==> src/rtl/tqv_ssd1306_spi_master.sv <==
// SSD1306 4-wire SPI master peripheral for TinyQV: queued {dc,byte} entries are
// shifted out MSB first in SPI mode 0, with a programmable SCK half-period.
module tqv_ssd1306_spi_master #(
    parameter int         FIFO_DEPTH = 4,
    parameter logic [7:0] DIV_RESET  = 8'd1
) (
    input  logic        clk,
    input  logic        rst,
    input  logic [5:0]  address,
    input  logic [31:0] data_in,
    input  logic        data_write,
    input  logic        data_read,
    output logic [31:0] data_out,
    output logic        data_ready,
    output logic [7:0]  uo_out,
    output logic        user_interrupt
);
    localparam int PTR_W = $clog2(FIFO_DEPTH);
    localparam int CNT_W = PTR_W + 1;

    typedef enum logic [1:0] {IDLE, LOW, HIGH, HOLD} state_t;

    state_t           r_state;
    logic [8:0]       r_fifo [FIFO_DEPTH];
    logic [PTR_W-1:0] r_wr_ptr;
    logic [PTR_W-1:0] r_rd_ptr;
    logic [CNT_W-1:0] r_count;
    logic             r_overflow;
    logic             r_irq_en;
    logic [7:0]       r_div;
    logic [7:0]       r_hdiv;
    logic [7:0]       r_cnt;
    logic [7:0]       r_shift;
    logic [2:0]       r_bit;
    logic             r_cs_n;
    logic             r_sck;
    logic             r_sdi;
    logic             r_dc;

    logic       w_push;
    logic       w_full;
    logic       w_empty;
    logic       w_pop;
    logic       w_phase_end;
    logic       w_busy;
    logic [8:0] w_head;
    logic       w_unused;

    assign w_push      = data_write && (address == 6'h00 || address == 6'h04);
    assign w_full      = (r_count == CNT_W'(FIFO_DEPTH));
    assign w_empty     = (r_count == '0);
    assign w_head      = r_fifo[r_rd_ptr];
    assign w_phase_end = (r_cnt == r_hdiv);
    assign w_pop       = !w_empty && ((r_state == IDLE) ||
                         (r_state == HIGH && w_phase_end && r_bit == 3'd0));
    assign w_busy      = (r_state != IDLE) || !w_empty;

    assign data_ready     = 1'b1;
    assign user_interrupt = r_irq_en & ~w_busy;
    assign uo_out         = {3'b000, r_dc, r_cs_n, r_sdi, r_sck, 1'b0};
    assign w_unused       = &{1'b0, data_read, data_in[31:9]};

    // Address bit 2 distinguishes DAT (0x04) from CMD (0x00), so it is the D/C flag.
    always_ff @(posedge clk) begin
        if (w_push && !w_full)
            r_fifo[r_wr_ptr] <= {address[2], data_in[7:0]};
    end

    always_ff @(posedge clk or posedge rst) begin
        if (rst) begin
            r_wr_ptr   <= '0;
            r_rd_ptr   <= '0;
            r_count    <= '0;
            r_overflow <= 1'b0;
            r_div      <= DIV_RESET;
            r_irq_en   <= 1'b0;
        end else begin
            if (w_push && !w_full)
                r_wr_ptr <= r_wr_ptr + PTR_W'(1);
            if (w_pop)
                r_rd_ptr <= r_rd_ptr + PTR_W'(1);
            r_count <= r_count + CNT_W'(w_push && !w_full) - CNT_W'(w_pop);
            if (w_push && w_full)
                r_overflow <= 1'b1;
            else if (data_write && address == 6'h08 && data_in[2])
                r_overflow <= 1'b0;
            if (data_write && address == 6'h0C) begin
                r_div    <= data_in[7:0];
                r_irq_en <= data_in[8];
            end
        end
    end

    // r_hdiv latches DIV at every phase start so a mid-phase rewrite waits its turn.
    always_ff @(posedge clk or posedge rst) begin
        if (rst) begin
            r_state <= IDLE;
            r_cs_n  <= 1'b1;
            r_sck   <= 1'b0;
            r_sdi   <= 1'b0;
            r_dc    <= 1'b0;
            r_shift <= '0;
            r_bit   <= '0;
            r_cnt   <= '0;
            r_hdiv  <= '0;
        end else begin
            case (r_state)
                IDLE: begin
                    if (w_pop) begin
                        r_cs_n  <= 1'b0;
                        r_dc    <= w_head[8];
                        r_sdi   <= w_head[7];
                        r_shift <= w_head[7:0];
                        r_bit   <= 3'd7;
                        r_cnt   <= '0;
                        r_hdiv  <= r_div;
                        r_state <= LOW;
                    end
                end
                LOW: begin
                    if (w_phase_end) begin
                        r_sck   <= 1'b1;
                        r_cnt   <= '0;
                        r_hdiv  <= r_div;
                        r_state <= HIGH;
                    end else begin
                        r_cnt <= r_cnt + 8'd1;
                    end
                end
                HIGH: begin
                    if (w_phase_end) begin
                        r_sck  <= 1'b0;
                        r_cnt  <= '0;
                        r_hdiv <= r_div;
                        if (r_bit != 3'd0) begin
                            r_bit   <= r_bit - 3'd1;
                            r_shift <= {r_shift[6:0], 1'b0};
                            r_sdi   <= r_shift[6];
                            r_state <= LOW;
                        end else if (w_pop) begin
                            r_dc    <= w_head[8];
                            r_sdi   <= w_head[7];
                            r_shift <= w_head[7:0];
                            r_bit   <= 3'd7;
                            r_state <= LOW;
                        end else begin
                            r_state <= HOLD;
                        end
                    end else begin
                        r_cnt <= r_cnt + 8'd1;
                    end
                end
                HOLD: begin
                    if (w_phase_end) begin
                        r_cs_n  <= 1'b1;
                        r_sdi   <= 1'b0;
                        r_dc    <= 1'b0;
                        r_cnt   <= '0;
                        r_state <= IDLE;
                    end else begin
                        r_cnt <= r_cnt + 8'd1;
                    end
                end
                default: r_state <= IDLE;
            endcase
        end
    end

    always_comb begin
        data_out = 32'd0;
        case (address)
            6'h08:   data_out = {24'd0, 4'(r_count), r_irq_en, r_overflow, w_full, w_busy};
            6'h0C:   data_out = {23'd0, r_irq_en, r_div};
            default: data_out = 32'd0;
        endcase
    end
endmodule

==> config.mk <==
export PLATFORM = ihp-sg13g2
export DESIGN_NAME = tqv_ssd1306_spi_master
export DESIGN_NICKNAME = d
export VERILOG_FILES = /design/src/rtl/tqv_ssd1306_spi_master.sv
export SDC_FILE = /design/constraint.sdc
export NUM_CORES = 1
export LEC_CHECK = 0
export ABC_AREA = 1
export BUFFER_PORTS_ARGS = -buffer_cell sg13g2_buf_2
export CAP_MARGIN = 40
export CORE_MARGIN = 20
export CORE_UTILIZATION = 30
export DETAILED_ROUTE_END_ITERATION = 8
export PLACE_DENSITY = 0.56
export SLEW_MARGIN = 0
export SYNTH_ARGS = -nofsm -noshare
export SYNTH_HDL_FRONTEND = slang
export SYNTH_SLANG_ARGS = --single-unit
==> constraint.sdc <==
create_clock -name clk -period 1.5 [get_ports clk]
set_input_delay 0.3 -clock clk [delete_from_list [all_inputs] [get_ports clk]]
set_output_delay 0.3 -clock clk [all_outputs]
set_load 0.02 [all_outputs]
==> results of run 1 <==
[what timing repair did]
action                                  CTS  global route
endpoints found under the setup margin    2            14
resized for setup                         1             9
pin swaps                                 1             3
setup buffers                             1             7
[layout make-up]
cell class,instances,area share
Sequential cell,85,0.454
Multi-Input combinational cell,292,0.295
Clock buffer,17,0.0816
Timing Repair Buffer,79,0.0779
Tie cell,64,0.0506
Inverter,55,0.0348
Clock inverter,11,0.00652
[flip-flops by register name (all words and copies together) (netlist names), 3 cells and up]
register and cells:
r_bit 3, r_cnt 8, r_count 3, r_div 8, r_fifo 36, r_hdiv 8
r_shift 7
[routing by layer]
layer | vias up | wire [µm] | part of all wire
Metal5 | - | 0 | 0
Metal4 | 0 | 196 | 0.014
Metal3 | 33 | 6090 | 0.43
Metal2 | 1471 | 7760 | 0.55
Metal1 | 1776 | - | -
[worst max-delay path, cell delays in order]
cell	delay (ns)
buf_2	0.06
or2_1	0.12
nor2b_1	0.06
inv_1	0.06
nor2_1	0.08
nand2_2	0.09
inv_2	0.08
nand2_1	0.06
o21ai_1	0.06
buf_2	0.14
[path summary, 6_finish.rpt]
path	from	to	slack, ns	depth (start not counted)
max reg2reg	r_cnt[2]	r_count[2]	0.12	11
max	address[0]	data_out[1]	0.10	10
max in group asynchronous	rst	r_shift[2]	0.76	4
min	data_in[8]	r_irq_en	0.19	3
min reg2reg	r_fifo[2][6]	r_fifo[2][6]	0.29	2
min in group asynchronous	rst	r_overflow	0.46	3
[stage by stage]
step	cells	power [mW]
after floorplan	538	5.03
after global placement	567	5.36
after detailed placement	567	5.40
after CTS	596	7.79
after global routing	603	8.12
final	603	7.77
[cells by family after synthesis]
| logic type | after synthesis | share of synthesized area |
|---|---|---|
| buffers and inverters | 97 | 0.0847 |
| AND/OR/NAND/NOR | 160 | 0.175 |
| XOR/XNOR | 15 | 0.0290 |
| AO/OA/AOI/OAI | 113 | 0.144 |
| flip-flops | 85 | 0.555 |
| other | 2 | 0.00194 |
| multiplexers | 4 | 0.00968 |
[power by group through the flow]
stage	clock [mW]	sequential, mW	combinational (mW)
global route	2.49	4.15	1.49
floorplan	0	4.04	0.992
global placement	0	4.11	1.25
CTS	2.40	4.10	1.29
detailed placement	0	4.13	1.27
finish	2.36	4.10	1.32
[cell usage in the layout (no fill, tap or decap), types with 16 or more instances in the layout]
master,synthesis,routed
dfrbpq_1,85,84
nand2_1,74,73
o21ai_1,67,67
inv_1,49,59
buf_2,9,40
tiehi,1,37
buf_1,33,32
nor2_1,32,31
tielo,1,27
a21oi_1,22,22
a22oi_1,18,18
buf_16,0,16
==> results.rst, run 1 <==
.. list-table::
   :header-rows: 1

   * - Metric
     - Value
   * - Busiest layer in global routing
     - Metal2
   * - Metal3 routing resource usage after global routing
     - 0.0786
   * - Peak ir drop on the vdd network
     - 13.2 mV
   * - Category of the critical setup timing path
     - input port to primary output
   * - Most used standard cell by instance count after synthesis
     - dfrbpq_1
   * - Primary FF master, synth
     - dfrbpq_1
   * - Sequential area share after synthesis
     - 0.555
   * - Worst-skew pair later-pin latency
     - 0.30 ns
   * - Fill count
     - 1,569
   * - CTS clock-pin slew for the worst setup and hold paths
     - 0.03 ns
   * - Root buffer selected by CTS
     - buf_8
   * - Placed instance area
     - 8280 µm²
   * - Final-layout setup total negative slack
     - 0 ns
   * - I/O pins
     - 84
   * - Wire length of the first global-routing pass
     - 21,800 µm
   * - GRT Total Usage
     - 0.0498
   * - Initial antenna violation count
     - 0
   * - Buffers on Ports
     - 31
   * - Post-detailed-route DRC marker count
     - 0
   * - Number of synthesis warnings
     - 1
   * - Global Route Metal4 Usage
     - 0.000342
   * - Die footprint
     - 39,300 µm²
   * - Number of distinct library cell variants in the gate-level netlist after synthesis
     - 29
   * - Element type at the critical path end
     - primary output
   * - Vias in the first global route
     - 3,349
   * - Horizontal die dimension
     - 198 µm
   * - Area of combinational cells with multiple inputs
     - 2710 µm²
   * - Area share of the largest cell type after synthesis
     - 0.555
   * - Signal arrival time at the worst endpoint
     - 1.10 ns
   * - Final Hold Violating Endpoints
     - 0
   * - Number of tap cells added at floorplan
     - 0
   * - Number of synthesized register bits
     - 85
   * - Final period utilization
     - 0.930
   * - Final weighted congestion in routability-driven placement
     - 0.508
   * - Final standard cell utilization of the core
     - 0.375
   * - Outcome
     - complete, but fails checks
   * - Mean routed wirelength per cell
     - 23.3 µm
   * - Minimum clock period after layout
     - 1.40 ns
   * - Peak Freq
     - 717 MHz
   * - Clock skew
     - 0.00835 ns
   * - Pwr/cell area
     - 847 nW/µm²
   * - Net Sw Frac
     - 0.228
   * - Antenna viol nets, final
     - 0
   * - Router iterations before antenna repair
     - 4
   * - Synthesized cell area
     - 7500 µm²
   * - Count of maximum capacitance violations
     - 0
   * - Vias after detailed routing
     - 3,280
   * - HPWL Detailed
     - 10,900 µm
   * - Top cells by area, synth
     - dfrbpq_1, o21ai_1, nand2_1
   * - Die Span Y
     - 198 µm
   * - Slew of the pin with the lowest slew margin
     - 0.335 ns
   * - Number of rows in the core area
     - 41
   * - Nature of the critical path startpoint
     - input port
   * - Post-synthesis to final-layout area growth
     - 22.4%
   * - Required time at the endpoint of the critical path
     - 1.20 ns
   * - Clock tree from TritonCTS
     - built
   * - Ratio of cells with drive above 1 in the final layout
     - 0.158
   * - Worst-path fanout max
     - 5
   * - Starting Density
     - 0.306
   * - Number of DRC violations after detailed-routing iteration 0
     - 150
   * - Failing checks
     - max-fanout violations
   * - Mean instance size in the synthesized netlist
     - 15.8 µm²
   * - Fin Hold WS
     - 0.191 ns
   * - Total CTS buffers
     - 17
   * - Global Route Metal2 Usage
     - 0.126
   * - Worst slack after detailed placement
     - 0.0492 ns
   * - Fin area
     - 9180 µm²
   * - Sequential share of power
     - 0.527
   * - Share of total power in the clock network
     - 0.303
   * - DR vias/cell
     - 5.44
   * - Worst-case clock buffer depth
     - 2
   * - Final #Nets
     - 636
   * - Min-delay worst type
     - input port to flip-flop
   * - Combinational fraction of design power
     - 0.170
   * - Number of buffers added to fix hold violations after cts
     - 0
   * - Final-report setup violation count
     - 0
   * - Overall overflow remaining after global route
     - 0
   * - Maximum number of pins on one net before global-route repair
     - 17
   * - Std-Cell Core Area
     - 24,500 µm²
   * - Deepest level of the CTS H-tree
     - 4
   * - FF+latch area
     - 4170 µm²
   * - Leading area contributor after synthesis
     - dfrbpq_1
   * - Instance count of the mapped netlist
     - 476
   * - Diodes inserted
     - 0
   * - Max-fanout violation count
     - 1
   * - WL final
     - 14,000 µm
   * - Top post-synthesis cells by count
     - dfrbpq_1, nand2_1, o21ai_1, inv_1, buf_1
   * - Num Clock Sinks
     - 85
   * - Worst relative slew slack
     - 0.866
   * - Switch Pwr
     - 1.77 mW
   * - Leak pwr
     - 1000 nW
   * - Worst setup margin
     - 0.105 ns
   * - Pint
     - 6.00 mW
   * - Count of final max-slew check failures
     - 0
Power figures use the tool's default switching activity.
==> run 2: changes to the inputs <==
PLACE_DENSITY = 0.51   (was 0.56)
==> run 2 against run 1 <==
The flow still finishes with violations (max-fanout violations); clock skew is 0.0037 ns lower; sequential share of layout area is 0.26 points lower; combinational power is essentially flat; setup slack lost 0.014 ns; die area unchanged; core utilization increased by 0.23 points; worst hold slack got worse by 0.016 ns; wire length grew 1.8%; critical path depth unchanged; clock power barely moved.
==> results.rst, run 2 (synthesis gave the netlist of run 1 again) <==
.. list-table::
   :header-rows: 1

   * - Metric
     - Value
   * - Vias after detailed routing
     - 3,309 (+0.88%)
   * - Antenna viol nets, final
     - 0 (unchanged)
   * - Worst hold stages
     - 2 (-1)
   * - CTS clock-pin slew for the worst setup and hold paths
     - 0.03 ns (about the same)
   * - Root buffer selected by CTS
     - buf_8
   * - Total CTS buffers
     - 17 (unchanged)
   * - Worst-path fanout max
     - 5 (unchanged)
   * - PnR Total Power
     - 7.75 mW (-0.28%)
   * - Count of maximum capacitance violations
     - 0 (unchanged)
   * - Fill count
     - 1,560 (-0.57%)
   * - Slew of the pin with the lowest slew margin
     - 0.406 ns (+0.0704 ns)
   * - Register with the most flip-flops
     - r_fifo
   * - GRT Total Usage
     - 0.0502 (+0.000424)
   * - Element type at the critical path end
     - primary output
   * - HPWL Detailed
     - 11,300 µm (+3.9%)
   * - Std-Cell Core Area
     - 24,500 µm² (unchanged)
   * - Pwr/cell area
     - 839 nW/µm² (-0.88%)
   * - Post-detailed-route DRC marker count
     - 0 (unchanged)
   * - DR vias/cell
     - 5.43 (-0.11%)
   * - Buffers on Ports
     - 31 (unchanged)
   * - Count of final max-slew check failures
     - 0 (unchanged)
   * - Final #Nets
     - 642 (+0.94%)
   * - Series of cell instances along the critical path
     - buf_2 -> or2_1 -> nor2b_1 -> inv_1 -> nor3_1 -> buf_2 -> buf_1 -> nand2_1 -> o21ai_1 -> buf_2
   * - WL final
     - 14,300 µm (+1.8%)
   * - Router iterations before antenna repair
     - 4 (unchanged)
   * - Wire length of the first global-routing pass
     - 22,300 µm (+2.0%)
   * - Slowest Stage Delay on Critical Path
     - 0.13 ns (about the same)
   * - Nature of the critical path startpoint
     - input port
   * - Min-delay worst type
     - input port to flip-flop
   * - Signal arrival time at the worst endpoint
     - 1.11 ns (about the same)
   * - Final Hold Violating Endpoints
     - 0 (unchanged)
   * - HP Start
     - data_in[0]
   * - Number of flip-flops in the largest register
     - 36 (unchanged)
   * - Clock tree from TritonCTS
     - built
   * - Final standard cell utilization of the core
     - 0.377 (+0.00230)
   * - Worst-skew pair later-pin latency
     - 0.29 ns (about the same)
   * - Vias in the first global route
     - 3,427 (+2.3%)
   * - Worst relative slew slack
     - 0.838 (-0.0281)
   * - Die footprint
     - 39,300 µm² (unchanged)
   * - Post-synthesis to final-layout area growth
     - 23.1%
   * - Num Clock Sinks
     - 85 (unchanged)
   * - Worst Reg-to-Reg Cells
     - 11 (unchanged)
   * - Required time at the endpoint of the critical path
     - 1.20 ns (about the same)
   * - FF+latch area
     - 4170 µm² (about the same)
   * - Number of DRC violations after detailed-routing iteration 0
     - 104 (-31%)
   * - Overall overflow remaining after global route
     - 0 (unchanged)
   * - Max-fanout violation count
     - 1 (unchanged)
   * - Most frequent cell on the critical path
     - buf_2
   * - Outcome
     - complete, but fails checks
   * - Worst setup margin
     - 0.0910 ns (-0.0138 ns)
   * - Minimum clock period after layout
     - 1.41 ns (+0.0138 ns)
   * - Most frequent cells in the layout
     - dfrbpq_1, nand2_1, o21ai_1
   * - Mean routed wirelength per cell
     - 23.5 µm (+0.83%)
   * - I/O pins
     - 84 (unchanged)
   * - Diodes inserted
     - 0 (unchanged)
   * - Area of combinational cells with multiple inputs
     - 2710 µm² (+0.13%)
   * - Category of the critical setup timing path
     - input port to primary output
   * - Placed instance area
     - 8290 µm² (+0.13%)
   * - Clock skew
     - 0.00464 ns (-0.00372 ns)
   * - Metal3 WL
     - 6200 µm (+1.8%)
   * - Final period utilization
     - 0.939 (+0.00920)
   * - Most common cell after layout, fill and taps aside
     - dfrbpq_1
   * - Final weighted congestion in routability-driven placement
     - 0.496 (-2.4%)
   * - Deepest level of the CTS H-tree
     - 4 (unchanged)
   * - Peak ir drop on the vdd network
     - 15.7 mV (+19%)
   * - Worst-case clock buffer depth
     - 2 (unchanged)
   * - Starting Density
     - 0.306 (unchanged)
   * - Peak Freq
     - 710 MHz (-0.98%)
   * - Ratio of cells with drive above 1 in the final layout
     - 0.166 (+0.00830)
   * - Failing checks
     - max-fanout violations
   * - Worst slack after detailed placement
     - 0.0216 ns (-0.0276 ns)
   * - Horizontal die dimension
     - 198 µm (unchanged)
   * - Post-route Metal2 wirelength
     - 7920 µm (+2.0%)
   * - Cell with the biggest individual delay on the critical path
     - buf_2
   * - Startpoint of the lowest-slack register-to-register path
     - r_cnt[6]
   * - Detailed-routed wire length on Metal4
     - 188 µm (-4.1%)
   * - Number of rows in the core area
     - 41 (unchanged)
   * - Initial antenna violation count
     - 0 (unchanged)
   * - Maximum number of pins on one net before global-route repair
     - 17 (unchanged)
   * - Die Span Y
     - 198 µm (unchanged)
   * - Leak pwr
     - 999 nW (-0.17%)
   * - Final-report setup violation count
     - 0 (unchanged)
   * - Beginning of the critical path
     - address[0]
   * - Fin area
     - 9240 µm² (+0.61%)
   * - Number of tap cells added at floorplan
     - 0 (unchanged)
   * - Final-layout setup total negative slack
     - 0 ns (unchanged)
==> run 2: cell count changes in the layout (fill, tap and decap cells not counted), sizes merged <==
cell  change
buf       +6
==> run 2: final cells by class <==
cell class,instances,area share
sequential,85,0.451
multi-input combinational,292,0.293
timing repair buffer,85,0.0831
clock buffer,17,0.0811
tie,64,0.0503
inverter,55,0.0344
clock inverter,11,0.00648
==> run 2: metal layers <==
layer | up-vias | track usage | part of all wire
Metal1 | 1783 | - | -
Metal3 | 28 | 0.0811 | 0.43
Metal2 | 1498 | 0.125 | 0.55
Metal5 | - | 0 | 0
Metal4 | 0 | 0 | 0.013
==> run 2: critical path: cells and delay by family <==
kind / cells / cell delay (ns)
compound gates: 1 / 0.05
simple gates: 4 / 0.32
buf+inv: 5 / 0.46
==> run 2: where the power goes <==
| group | total [mW] | switching [mW] | internal, mW |
|---|---|---|---|
| Sequential | 4.09 | 0.259 | 3.83 |
| Combinational | 1.31 | 0.768 | 0.538 |
| Clock | 2.35 | 0.736 | 1.62 |
| Total | 7.75 | 1.76 | 5.99 |
==> run 2: worst paths after layout <==
kind / slack [ns] / endpoint
setup / recovery: 0.09 / data_out[0]
hold / removal: 0.17 / r_div[0]
setup reg to reg: 0.12 / r_count[2]
hold reg to reg: 0.28 / r_wr_ptr[0]
max in group asynchronous: 0.79 / r_irq_en
min in group asynchronous: 0.40 / r_dc
==> run 2: what timing repair did <==
action,in CTS,in global routing
pin swaps,1,6
hold buffers,0,0
gates resized for setup,1,10
setup buffers,1,11
endpoints found under the setup margin,2,15
==> run 2: metrics by stage <==
| stage | cells | hold slack (ns) |
|---|---|---|
| after floorplan | 538 | 0.260 |
| after global placement | 569 | 0.272 |
| after detailed placement | 569 | 0.277 |
| final | 609 | 0.175 |
| after global routing | 609 | 0.166 |
| after CTS | 598 | 0.171 |
==> run 3: changes to the inputs <==
PLACE_DENSITY = 0.53   (was 0.51)
clock period = 1.2 ns   (was 1.5 ns; I/O delays follow)
==> run 3 against run 2 <==
The flow finishes with violations (max-fanout violations, negative setup slack); critical path depth is the same; wire length increased by 12%; clock power rose by 25%; core utilization grew 5.9 points; first-iteration DRC count is 63% higher; largest power group unchanged; highest routed layer unchanged.
==> results.rst, run 3 (synthesis gave the netlist of run 1 again) <==
.. list-table::
   :header-rows: 1

   * - Metric
     - Value
   * - Outcome
     - complete, but fails checks
   * - Failing checks
     - max-fanout violations, negative setup slack
   * - Clock tree from TritonCTS
     - built
   * - Final period utilization
     - 1.07
   * - Starting Density
     - 0.306 (unchanged)
   * - I/O pins
     - 84 (unchanged)
   * - Slew of the pin with the lowest slew margin
     - 0.220 ns (-0.186 ns)
   * - DR vias/cell
     - 5.08 (-6.5%)
   * - Signal arrival time at the worst endpoint
     - 1.04 ns (-0.07 ns)
   * - Num Clock Sinks
     - 85 (unchanged)
   * - Fill count
     - 1,521 (-2.5%)
   * - Number of rows in the core area
     - 41 (unchanged)
   * - Leak pwr
     - 925 nW (-7.5%)
   * - Max-fanout violation count
     - 1 (unchanged)
   * - Final weighted congestion in routability-driven placement
     - 0.497 (+0.24%)
   * - Final-report setup violation count
     - 27 (+27)
   * - Worst setup margin
     - -0.0790 ns (-0.170 ns)
   * - Worst-case clock buffer depth
     - 2 (unchanged)
   * - Setup repair after global routing missed its margin
     - true
   * - Number of DRC violations after detailed-routing iteration 0
     - 169 (+63%)
   * - Final Hold Violating Endpoints
     - 0 (unchanged)
   * - Post-detailed-route DRC marker count
     - 0 (unchanged)
   * - Initial antenna violation count
     - 0 (unchanged)
   * - Worst-path fanout max
     - 4 (-1)
   * - Most common cell after layout, fill and taps aside
     - buf_1
   * - Minimum clock period after layout
     - 1.28 ns
   * - Mean routed wirelength per cell
     - 22.3 µm (-5.2%)
   * - Wire length of the first global-routing pass
     - 24,200 µm (+8.7%)
   * - Peak ir drop on the vdd network
     - 14.5 mV (-7.7%)
   * - Element type at the critical path end
     - primary output
   * - Placed instance area
     - 8880 µm² (+7.1%)
   * - Total CTS buffers
     - 17 (unchanged)
   * - Diodes inserted
     - 0 (unchanged)
   * - Nature of the critical path startpoint
     - input port
   * - Category of the critical setup timing path
     - input port to primary output
   * - Worst relative slew slack
     - 0.912 (+0.0741)
   * - Number of cells after detailed placement
     - 637 (+12%)
   * - Most frequent cells in the layout
     - buf_1, dfrbpq_1, o21ai_1
   * - Vias after detailed routing
     - 3,649 (+10%)
   * - Buffers on Ports
     - 31 (unchanged)
   * - Register with the most flip-flops
     - r_fifo
   * - Router iterations before antenna repair
     - 4 (unchanged)
   * - Final #Nets
     - 751 (+17%)
   * - Clock skew
     - 0.00678 ns (+0.00214 ns)
   * - FF+latch area
     - 4190 µm² (+0.48%)
   * - GRT Total Usage
     - 0.0541 (+0.00389)
   * - HPWL Detailed
     - 11,900 µm (+5.0%)
   * - Die Span Y
     - 198 µm (unchanged)
   * - Worst-skew pair later-pin latency
     - 0.30 ns (about the same)
   * - Number of flip-flops in the largest register
     - 36 (unchanged)
   * - Number of buffers added to fix hold violations after cts
     - 0 (unchanged)
   * - Antenna viol nets, final
     - 0 (unchanged)
   * - Horizontal die dimension
     - 198 µm (unchanged)
   * - Ratio of cells with drive above 1 in the final layout
     - 0.277 (+0.111)
   * - Min-delay worst type
     - input port to flip-flop
   * - Std-Cell Core Area
     - 24,500 µm² (unchanged)
   * - Count of maximum capacitance violations
     - 0 (unchanged)
   * - Overall overflow remaining after global route
     - 0 (unchanged)
   * - Number of cells in the finished layout apart from fillers
     - 718 (+18%)
   * - Final-layout setup total negative slack
     - -0.844 ns (-0.844 ns)
   * - Peak Freq
     - 782 MHz
   * - WL final
     - 16,000 µm (+12%)
   * - Die footprint
     - 39,300 µm² (unchanged)
   * - Required time at the endpoint of the critical path
     - 0.96 ns (-0.24 ns)
   * - Maximum number of pins on one net before global-route repair
     - 17 (unchanged)
   * - CTS clock-pin slew for the worst setup and hold paths
     - 0.03 ns (about the same)
   * - Root buffer selected by CTS
     - buf_8
   * - Deepest level of the CTS H-tree
     - 4 (unchanged)
   * - Number of tap cells added at floorplan
     - 0 (unchanged)
   * - Pwr/cell area
     - 990 nW/µm² (+18%)
   * - Vias in the first global route
     - 3,796 (+11%)
   * - Post-synthesis to final-layout area growth
     - 42.5%
   * - Area of combinational cells with multiple inputs
     - 2910 µm² (+7.5%)
   * - Fin area
     - 10,700 µm² (+16%)
   * - Count of final max-slew check failures
     - 0 (unchanged)
==> run 3: changes by cell type in the layout (fill, tap and decap cells not counted), moves of 11 or more <==
cell,previous run,this run
a21oi_1,22,8
a21oi_2,2,16
buf_1,36,113
buf_2,41,54
buf_8,3,18
dfrbpq_1,83,72
dfrbpq_2,2,13
nand2_1,70,54
nand2_2,12,28
nor2_1,30,16
nor2_2,8,22
==> run 3: through the flow <==
step           utilization  worst slack (ns)  hold slack, ns  power (mW)
2_1_floorplan            -           0.00186           0.260        6.29
3_3_place_gp         0.363            -0.139           0.271        7.03
3_5_place_dp         0.363            -0.180           0.272        7.08
4_1_cts              0.412            -0.116           0.107        10.2
5_1_grt              0.437            -0.175           0.113        11.1
6_report             0.437           -0.0790           0.121        10.6
==> run 3: final timing paths <==
kind | from | depth (start not counted) | to | slack (ns)
hold reg to reg | r_wr_ptr[0] | 1 | r_wr_ptr[0] | 0.28
setup / recovery | address[0] | 10 | data_out[8] | -0.08
min in group asynchronous | rst | 2 | r_sdi | 0.24
hold / removal | data_in[0] | 2 | r_div[0] | 0.12
max in group asynchronous | rst | 4 | r_overflow | 0.63
setup reg to reg | r_cnt[3] | 13 | r_shift[2] | -0.05
==> run 3: what timing repair did <==
item,in CTS,in global routing
resized for setup,52,76
pin swaps,21,25
setup endpoints to repair,31,78
setup buffers,32,38
==> run 3: area by class of cell <==
cell class,instances,area share
multi-input combinational,292,0.272
tie,64,0.0434
sequential,85,0.392
timing repair buffer,194,0.185
inverter,55,0.0316
clock inverter,11,0.00560
clock buffer,17,0.0701
==> run 3: worst max-delay path: stages <==
cell,delay (ns)
buf_16,0.06
or2_1,0.12
nor2b_2,0.06
inv_2,0.04
nor2_2,0.06
nand2_2,0.12
buf_8,0.11
buf_1,0.08
nor2_2,0.05
buf_2,0.11
==> run 3: power breakdown <==
| group | switching (mW) | internal (mW) |
|---|---|---|
| Sequential | 0.298 | 4.82 |
| Combinational | 1.32 | 1.20 |
| Clock | 0.919 | 2.02 |
==> run 3: metal layers <==
layer	up-vias	wire length, µm	global-route usage
Metal3	38	6350	0.0843
Metal2	1599	9450	0.138
Metal4	0	185	0
Metal5	-	0	0
Metal1	2012	-	-
